### config.mk
export PLATFORM = ihp-sg13g2
export DESIGN_NAME = instr_fetch_unit
export DESIGN_NICKNAME = d
export VERILOG_FILES = /design/src/rtl/instr_fetch_unit.sv
export SDC_FILE = /design/constraint.sdc
export NUM_CORES = 1
export LEC_CHECK = 0
export BUFFER_PORTS_ARGS = -buffer_cell sg13g2_buf_4
export CAP_MARGIN = 20
export CELL_PAD_IN_SITES_DETAIL_PLACEMENT = 1
export CELL_PAD_IN_SITES_GLOBAL_PLACEMENT = 2
export CORE_UTILIZATION = 27
export DETAILED_ROUTE_END_ITERATION = 16
export PLACE_DENSITY = 0.74
export REMOVE_ABC_BUFFERS = 1
export SLEW_MARGIN = 30
export SYNTH_ARGS = -nofsm -noshare
export SYNTH_HDL_FRONTEND = slang
export SYNTH_SLANG_ARGS = --single-unit
export TNS_END_PERCENT = 10
### constraint.sdc
create_clock -name clk -period 1.2 [get_ports clk]
set_input_delay 0.06 -clock clk [delete_from_list [all_inputs] [get_ports clk]]
set_output_delay 0.06 -clock clk [all_outputs]
set_load 0.02 [all_outputs]
### src/rtl/instr_fetch_unit.sv
// Instruction fetch front end: drives the word address, registers the returned
// MIPS word, decodes its fields and delivers it downstream with valid/ready.
module instr_fetch_unit (
  input  logic        clk,
  input  logic        rst_n,
  input  logic        en,
  output logic [7:0]  mem_addr,
  input  logic [31:0] mem_rd,
  input  logic        redirect,
  input  logic [7:0]  redirect_addr,
  input  logic        out_ready,
  output logic        out_valid,
  output logic [7:0]  pc_out,
  output logic [31:0] instr,
  output logic [5:0]  opcode,
  output logic [4:0]  rs,
  output logic [4:0]  rt,
  output logic [4:0]  rd,
  output logic [4:0]  shamt,
  output logic [5:0]  funct,
  output logic [31:0] imm32,
  output logic        is_rtype,
  output logic        is_addi,
  output logic        is_illegal,
  output logic        halted,
  output logic [15:0] instr_count
);

  typedef enum logic [1:0] {IDLE, RUN, HALT} state_t;

  state_t     state;
  logic [7:0] pc;
  logic       fetch;
  logic       accept;

  // A fetch needs a free (or draining) output slot; en=0 stops fetching at once.
  assign fetch  = (state == RUN) && en && (!out_valid || out_ready) && !redirect;
  assign accept = out_valid && out_ready && !redirect;

  always_ff @(posedge clk or negedge rst_n) begin
    if (!rst_n) begin
      state       <= IDLE;
      pc          <= 8'h00;
      out_valid   <= 1'b0;
      instr       <= 32'h0;
      pc_out      <= 8'h00;
      instr_count <= 16'h0;
    end else begin
      if (accept && (instr_count != 16'hFFFF))
        instr_count <= instr_count + 16'h1;

      if (redirect) begin
        pc        <= redirect_addr;
        out_valid <= 1'b0;
        state     <= RUN;
      end else begin
        case (state)
          IDLE:    if (en) state <= RUN;
          RUN:     if (!en) state <= IDLE;
          default: state <= HALT;
        endcase

        // An all-zero word halts the unit without being delivered.
        if (fetch) begin
          if (mem_rd == 32'h0) begin
            state     <= HALT;
            out_valid <= 1'b0;
          end else begin
            instr     <= mem_rd;
            pc_out    <= pc;
            out_valid <= 1'b1;
            pc        <= pc + 8'h01;
          end
        end else if (out_valid && out_ready) begin
          out_valid <= 1'b0;
        end
      end
    end
  end

  assign mem_addr   = pc;
  assign halted     = (state == HALT);
  assign opcode     = instr[31:26];
  assign rs         = instr[25:21];
  assign rt         = instr[20:16];
  assign rd         = instr[15:11];
  assign shamt      = instr[10:6];
  assign funct      = instr[5:0];
  assign imm32      = {{16{instr[15]}}, instr[15:0]};
  assign is_rtype   = (opcode == 6'b000000);
  assign is_addi    = (opcode == 6'b001000);
  assign is_illegal = out_valid && !is_rtype && !is_addi;

endmodule
==> results of run 1 <==
## synthesized netlist by cell type
cell,number
nor4_1,9
nand2b_1,8
nor2_1,7
or2_1,2
nand4_1,7
nor3_2,1
xor2_1,3
mux2_2,2
o21ai_1,11
buf_1,66
buf_4,1
nand3b_1,1
nor4_2,1
xnor2_1,10
and3_1,5
a21o_1,4
and4_2,1
a21oi_1,5
nand3_1,6
buf_8,2
a21oi_2,1
dfrbpq_1,67
nor2b_1,8
and4_1,3
inv_1,8
and2_1,2
mux2_1,39
nand2_1,21
a22oi_1,5
buf_16,5
## power by group
group / switching (mW) / internal [mW] / total (mW)
sequential: 0.238 / 3.51 / 3.75
combinational: 0.996 / 1.16 / 2.15
clock: 0.851 / 2.02 / 2.88
## sequential cells by signal (all words and copies together) (netlist names)
register,count
instr,32
state,2
out_valid,1
pc_out,8
mem_addr,8
instr_count,16
## routing by layer
metal,part of all wire,vias to the layer above,track usage
Metal5,0,-,0
Metal4,0.0050,0,0.000393
Metal3,0.45,15,0.102
Metal2,0.54,1260,0.161
Metal1,-,1527,-
## how the worst max path moves through the flow
| stage | startpoint | to | slack, ps | cells after the start |
|---|---|---|---|---|
| after floorplan | mem_rd[13] | mem_addr[1]$_DFFE_PN0P_ | -1800 | 5 |
| after global placement | mem_rd[28] | mem_addr[1]$_DFFE_PN0P_ | -210 | 10 |
| after CTS | out_valid$_DFFE_PN0P_ | instr_count[13]$_DFFE_PN0P_ | 2 | 6 |
| after detailed placement | mem_rd[13] | mem_addr[1]$_DFFE_PN0P_ | -230 | 9 |
| final | instr_count[4]$_DFFE_PN0P_ | instr_count[14]$_DFFE_PN0P_ | 70 | 5 |
| after global routing | state[1]$_DFF_PN0_ | instr[16]$_DFFE_PN0P_ | -10 | 7 |
## worst min-delay path, cell delays in order
cell	delay, ps
buf_4	60
buf_1	60
mux2_1	100
## final cells by class
cell class	instances	share of cell area
repair buffers	280	0.366
clock buffers	17	0.0771
inverters	8	0.00448
multi-input cells	162	0.206
clock inverters	13	0.00728
flip-flops and latches	67	0.338
## cell families (layout without fill, tap and decap cells)
logic type      Yosys count  count (layout)  synth area share
xor+xnor                 13              13            0.0310
mux                      41              41             0.123
compound gates           26              26            0.0435
simple gates             82              82             0.129
flops                    67              67             0.540
buf+inv                  82             318             0.133
## through the flow
stage,instances,TNS [ps],utilization,hold slack (ps)
finish,547,0,0.440,20.1
global route,547,-87.5,0.440,0.869
CTS,538,0,0.435,0.156
detailed placement,492,-8820,0.386,231
global placement,492,-8610,0.386,227
floorplan,237,-80710,-,113
## repair_timing
action                                  4_1_cts  5_1_grt
endpoints found under the setup margin        3       27
hold buffers                                 15        3
hold endpoints to repair                     15        3
setup buffers                                 1        6
gates cloned                                  0        0
gates resized for setup                       1        8
pin swaps                                     2        7
==> flow_metrics.tcl, run 1 <==
set metrics [dict create \
    status "finished, violations left" \
    failed_checks "fanout limit" \
    nWellTaps 0 \
    first_pass_iters 4 \
    synth_top_area_share 0.540 \
    critical_path.max_fanout 2 \
    synth.avg_cell_area_sq_um 19.6 \
    dp.final_hpwl_um 13400 \
    synth-seq-cells 67 \
    period_needed_ps 1130 \
    slowest_stage "and4_2" \
    coreArea_sq_mm 0.0221 \
    routed_via_density 5.12 \
    drcViolationCount 0 \
    multi_input_comb_area_sq_mm 0.00200 \
    yosys.area.top_type "dfrbpq_1" \
    synth_warnings 1 \
    ir_drop_v 0.0230 \
    yosysUniqueCellTypes 30 \
    mostFrequentLayoutCell "buf_4" \
    finClkSkew_ps 3.65 \
    drtIter0Drc 82 \
    reg2reg_slack_ps 70 \
    pin_count 178 \
    gp_congestion 0.505 \
    reg2regPathDepth 5 \
    grt_pass1_vias 3116 \
    n_fill_cell 1484 \
    metal4WireLength_um 81 \
    finalWirelength_um 16300 \
    die_y_um 185 \
    power_mw 8.78 \
    grt_max_degree 17 \
    synth_area_sq_mm 0.00608 \
    timing.rr.start "instr_count[4]$_DFFE_PN0P_" \
    r2r_end "instr_count[14]$_DFFE_PN0P_" \
    die_w_um 185 \
    grt_pass1_wl_um 24100 \
    vias 2802 \
    whs_endpoint "instr[24]$_DFFE_PN0P_" \
    setup_viol 0 \
    ant_nets 0 \
    drv_slew 0 \
    numCtsBuffers 17 \
    hold_depth 3 \
    seq_area_frac_synth 0.540 \
    grt_overflow_total 0 \
    fin_nets 581 \
    seq_area_sq_mm 0.00329 \
    max_stage_delay_ps 210 \
    clock_sinks 67 \
    clockBufferDepth 2 \
    tritoncts "built" \
    end_kind "register" \
    drt-metal2-wl_um 8880 \
    tightest_slew_ps 233 \
    routedWlPerCell_um 29.8 \
    crit_chain "nand4_1 -> nor3_2 -> and4_2 -> and3_1 -> mux2_1" \
    wl_metal3_um 7340 \
    initial_core_util 0.275 \
    setup_ws_ps 71.5 \
    syn2layout_area_growth_pct 59.8 \
    clock.fmax_mhz 886 \
    fp-row-count 39 \
    path_class "register to register" \
    crit_family "simple AND/OR/NAND/NOR gates" \
    critPathArrivalTime_ps 1300 \
    finalCritPeriodShare 0.940 \
    insertion_delay_ps 290 \
    rsz0062_at_grt "yes" \
    clkSlewWorstSetupHoldPaths_ps 30 \
    h-tree-depth 4 \
    power_leakage_nw 816 \
    critPathRequiredTime_ps 1370 \
    die-area_sq_mm 0.0343 \
    critical_path_buf_inv_count 0 \
    portBuffers 177 \
    finalHoldViolCount 0 \
    maxSlewHeadroom 0.907 \
    antenna_found_initial 0 \
    synth.area.top_cells "dfrbpq_1 54%, mux2_1 12%, buf_1 7.9%" \
    crit_path_start_kind "register" \
    cts-root-buf "buf_8" \
    power_density_mw_per_mm2 903 \
    final_layout_size_suffix_gt1_frac 0.406 \
    min_path_type "primary input to register" \
    placed_area_sq_mm 0.00852 \
    drv_cap 0 \
    syn_inst 311 \
    drv_fanout 1 \
    place_ws_ps -235 \
    grt_usage 0.0644 \
    fin_area_sq_mm 0.00972 \
    most-common-layout-cells "181 x buf_4, 69 x buf_1, 64 x dfrbpq_1, 39 x mux2_1" \
    antenna_cells 0 \
    min_from "mem_rd[24]" \
]
Note: power is estimated with default switching activity, not from simulation.
==> run 2: changes to the inputs <==
CORE_ASPECT_RATIO = 0.6   (was default)
RECOVER_POWER = 50   (was default)
==> flow_metrics.tcl, run 2 (synthesized netlist as in run 1, its figures left out) <==
set metrics [dict create \
    antenna_found_initial 0 \
    largest_reg_flops 32 \
    rsz0062_at_grt "yes" \
    die_w_um 229 \
    final_layout_size_suffix_gt1_frac 0.397 \
    regMostFlops "instr" \
    antenna_cells 0 \
    finClkSkew_ps 3.04 \
    ant_nets 0 \
    setup_viol 0 \
    nWellTaps 0 \
    critical_path.max_fanout 2 \
    critPathRequiredTime_ps 1370 \
    finalHoldViolCount 0 \
    grt_overflow_total 0 \
    first_pass_iters 4 \
    power_density_mw_per_mm2 897 \
    slowest_stage "and4_2" \
    path_class "register to register" \
    largestRegisters "instr (32), instr_count (16)" \
    mostFrequentLayoutCell "buf_4" \
    clock_sinks 67 \
    pin_count 178 \
    critical_path_buf_inv_count 1 \
    drtIter0Drc 95 \
    drt-metal2-wl_um 8570 \
    portBuffers 177 \
    grt_pass1_vias 3324 \
    ir_drop_v 0.0133 \
    grt_pass1_wl_um 25600 \
    cts-root-buf "buf_8" \
    drv_slew 0 \
    finalWirelength_um 17200 \
    gp_congestion 0.586 \
    routed_via_density 5.24 \
    vias 2850 \
    max_stage_delay_ps 220 \
    dp.final_hpwl_um 14100 \
    die-area_sq_mm 0.0346 \
    maxSlewHeadroom 0.905 \
    end_kind "register" \
    crit_chain "nand4_1 -> buf_2 -> nor3_2 -> and4_2 -> and3_1 -> mux2_1" \
    period_needed_ps 1170 \
    fp-row-count 30 \
    tritoncts "built" \
    tightest_slew_ps 237 \
    grt_max_degree 17 \
    min_path_type "primary input to register" \
    fin_nets 578 \
    status "finished, violations left" \
    crit_path_start_kind "register" \
    coreArea_sq_mm 0.0219 \
    clock.fmax_mhz 857 \
    power_leakage_nw 811 \
    drv_cap 0 \
    syn2layout_area_growth_pct 60.4 \
    power_mw 8.75 \
    grt_usage 0.0664 \
    crit_family "simple AND/OR/NAND/NOR gates" \
    initial_core_util 0.277 \
    drv_fanout 1 \
    most-common-layout-cells "166 x buf_4, 71 x buf_1, 64 x dfrbpq_1, 39 x mux2_1, 23 x dlygate4sd3_1" \
    wl_metal3_um 8600 \
    insertion_delay_ps 290 \
    clkSlewWorstSetupHoldPaths_ps 30 \
    finalCritPeriodShare 0.972 \
    die_y_um 151 \
    final_cells 544 \
    drcViolationCount 0 \
    routedWlPerCell_um 31.7 \
    numCtsBuffers 17 \
    placedCellCount 485 \
    failed_checks "fanout limit" \
    metal4WireLength_um 65 \
    clockBufferDepth 2 \
    h-tree-depth 4 \
    critPathArrivalTime_ps 1340 \
]
## run 2: changes by cell type in the layout (fill, tap and decap cells not counted), moves of 2 or more
cell / previous run / this run
nor4_2: 2 / 5
buf_8: 3 / 8
dlygate4sd3_1: 18 / 23
nor4_1: 8 / 5
buf_1: 69 / 71
buf_4: 181 / 166
## run 2: final cells by class
cell class	instances	area (sq um)
Timing Repair Buffer	277	3560
Clock buffer	17	749
Inverter	8	43.5
Clock inverter	13	70.8
Sequential cell	67	3290
Multi-Input combinational cell	162	2040
Fill cell	1449	12200
## run 2: path summary, 6_finish.rpt
check                                           start  cells after the start  slack [ps]                          end
setup / recovery           instr_count[2]$_DFFE_PN0P_                      6          30  instr_count[14]$_DFFE_PN0P_
hold / removal                       redirect_addr[5]                      4          20      mem_addr[5]$_DFFE_PN0P_
setup reg to reg           instr_count[2]$_DFFE_PN0P_                      6          30  instr_count[14]$_DFFE_PN0P_
hold reg to reg                 pc_out[0]$_DFFE_PN0P_                      2         290        pc_out[0]$_DFFE_PN0P_
max in group asynchronous                       rst_n                      4         160        instr[22]$_DFFE_PN0P_
min in group asynchronous                       rst_n                      2         480         instr[1]$_DFFE_PN0P_
## run 2: what timing repair did
item / in CTS / in global routing
hold buffers: 22 / 1
hold endpoints to repair: 22 / 1
endpoints found under the setup margin: 5 / 32
pin swaps: 4 / 11
resized for setup: 4 / 18
setup buffers: 2 / 4
## run 2: metal layers
| metal | vias to the layer above | part of all wire | track usage |
|---|---|---|---|
| Metal1 | 1511 | - | - |
| Metal5 | - | 0 | 0 |
| Metal2 | 1323 | 0.50 | 0.147 |
| Metal3 | 16 | 0.50 | 0.120 |
| Metal4 | 0 | 0.0038 | 0 |
## run 2: power by group
part           internal, mW  switching (mW)  total (mW)
sequential             3.51           0.237        3.75
combinational          1.12            1.03        2.14
clock                  2.02           0.835        2.86
## run 2: worst register-to-register path: stages, from the launching register on
cell and delay (ps):
dfrbpq_2 180, nand4_1 110, buf_2 110, nor3_2 110, and4_2 220, and3_1 150, mux2_1 170
## run 2: metrics by stage
stage | util | cell area, sq um | hold slack (ps) | setup TNS [ps] | setup WS [ps]
detailed placement | 0.387 | 8490 | 228 | -10070 | -255
global route | 0.445 | 9750 | 2.79 | -204 | -59.1
CTS | 0.442 | 9700 | 1.67 | -12.1 | -8.55
finish | 0.445 | 9750 | 16.8 | 0 | 33.2
global placement | 0.387 | 8490 | 227 | -10060 | -245
floorplan | - | 5310 | 113 | -80710 | -1800
==> run 3: changes to the inputs <==
CELL_PAD_IN_SITES_DETAIL_PLACEMENT = default   (was 1)
CELL_PAD_IN_SITES_GLOBAL_PLACEMENT = default   (was 2)
CORE_UTILIZATION = 43   (was 27)
PLACE_DENSITY = 0.75   (was 0.74)
==> flow_metrics.tcl, run 3 (synthesized netlist as in run 1, its figures left out) <==
set metrics [dict create \
    status "finished, violations left" \
    failed_checks "fanout limit, setup timing" \
    largest_reg_flops 32 \
    max_stage_delay_ps 230 \
    routedWlPerCell_um 29.0 \
    r2r_end "instr_count[14]$_DFFE_PN0P_" \
    min_path_type "primary input to register" \
    die_w_um 189 \
    path_class "register to register" \
    cts-root-buf "buf_8" \
    power_density_mw_per_mm2 915 \
    coreArea_sq_mm 0.0139 \
    end_kind "register" \
    rsz0062_at_grt "yes" \
    drcViolationCount 0 \
    vias 2821 \
    fin_area_sq_mm 0.00930 \
    dp.final_hpwl_um 12600 \
    regMostFlops "instr" \
    fin_nets 570 \
    clkSlewWorstSetupHoldPaths_ps 30 \
    syn2layout_area_growth_pct 52.8 \
    critPathRequiredTime_ps 1370 \
    finish.utilization 0.669 \
    most-common-layout-cells "125 x buf_4, 112 x buf_1, 65 x dfrbpq_1, 39 x mux2_1, 23 x dlygate4sd3_1" \
    first_pass_iters 4 \
    grt_pass1_vias 3120 \
    period_needed_ps 1230 \
    worstSetupEndpoint "instr_count[14]$_DFFE_PN0P_" \
    crit_family "simple AND/OR/NAND/NOR gates" \
    crit_path_start_kind "register" \
    placedCellCount 479 \
    antenna_found_initial 0 \
    gp_congestion 0.610 \
    finalWirelength_um 15500 \
    placed_area_sq_mm 0.00843 \
    ir_drop_v 0.0186 \
    critical_path.max_fanout 2 \
    drv_cap 0 \
    finalHoldViolCount 0 \
    reg2regPathDepth 6 \
    reg2reg_slack_ps -30 \
    final_cells 536 \
    fin_setup_tns_ps -36.6 \
    h-tree-depth 4 \
    power_mw 8.50 \
    insertion_delay_ps 300 \
    initial_core_util 0.438 \
    slowest_stage "and4_2" \
    crit_chain "nand4_1 -> buf_2 -> nor3_2 -> and4_2 -> and3_1 -> mux2_1" \
    nWellTaps 0 \
    die-area_sq_mm 0.0240 \
    routed_via_density 5.26 \
    critPathArrivalTime_ps 1400 \
    drtIter0Drc 121 \
    power_leakage_nw 379 \
    mostFrequentLayoutCell "buf_4" \
    drv_fanout 1 \
    setup_viol 2 \
    grt_pass1_wl_um 23000 \
    final_layout_size_suffix_gt1_frac 0.308 \
    fp-row-count 24 \
    grt_overflow_total 0 \
    crit_cells 6 \
    finClkSkew_ps 9.24 \
    place_ws_ps -205 \
    numCtsBuffers 17 \
    holdWs_ps 19.6 \
    n_fill_cell 654 \
    pin_count 178 \
    drv_slew 0 \
    largestRegisters "instr (32), instr_count (16)" \
    grt_usage 0.0877 \
    finalCritPeriodShare 1.02 \
    tightest_slew_ps 249 \
    maxSlewHeadroom 0.901 \
    die_y_um 127 \
    tritoncts "built" \
    antenna_cells 0 \
    clock.fmax_mhz 813 \
    critical_path_buf_inv_count 1 \
    timing.rr.start "instr_count[6]$_DFFE_PN0P_" \
    clockBufferDepth 2 \
    cp-startpoint "instr_count[6]$_DFFE_PN0P_" \
    clock_sinks 67 \
    portBuffers 177 \
    setup_ws_ps -29.3 \
    ant_nets 0 \
    grt_max_degree 17 \
]
run 3: cell count changes in the layout (fill, tap and decap cells not counted), moves of 3 or more:
cell,change
buf_4,-41
buf_2,-4
buf_8,-4
nor4_2,-3
nor4_1,+3
buf_1,+41
run 3: layout make-up:
class                   instances  area (sq um)  share of cell area
flip-flops and latches         67          3290               0.354
clock buffers                  17           749              0.0806
inverters                       8          45.4             0.00488
clock inverters                13          70.8             0.00761
repair buffers                269          3130               0.337
multi-input cells             162          2020               0.217
run 3: where the power goes:
part / internal, mW / switching (mW)
Sequential: 3.51 / 0.226
Combinational: 0.935 / 0.992
Clock: 2.02 / 0.816
run 3: worst min path at each step:
stage / depth (start not counted) / start / endpoint
finish: 3 / mem_rd[30] / instr[30]$_DFFE_PN0P_
CTS: 3 / mem_rd[30] / instr[30]$_DFFE_PN0P_
floorplan: 1 / redirect / state[1]$_DFF_PN0_
detailed placement: 2 / out_ready / out_valid$_DFFE_PN0P_
global placement: 3 / redirect_addr[0] / mem_addr[0]$_DFFE_PN0P_
global route: 3 / mem_rd[29] / instr[29]$_DFFE_PN0P_
run 3: layer usage:
layer   global-route usage  routed length (um)  up-vias
Metal1                   -                   -     1500
Metal2               0.202                7410     1290
Metal3               0.155                7950       31
Metal4                   0                 175        0
Metal5                   0                   0        -
run 3: worst min-delay path: cells and delay by family:
kind / cells / cell delay, ps
multiplexers: 1 / 100
buffers and inverters: 2 / 120
run 3: repair_timing:
action	4_1_cts	5_1_grt
hold buffers	23	0
pin swaps	2	9
endpoints found under the setup margin	5	16
resized for setup	2	12
endpoints found under the hold margin	21	0
setup buffers	0	5
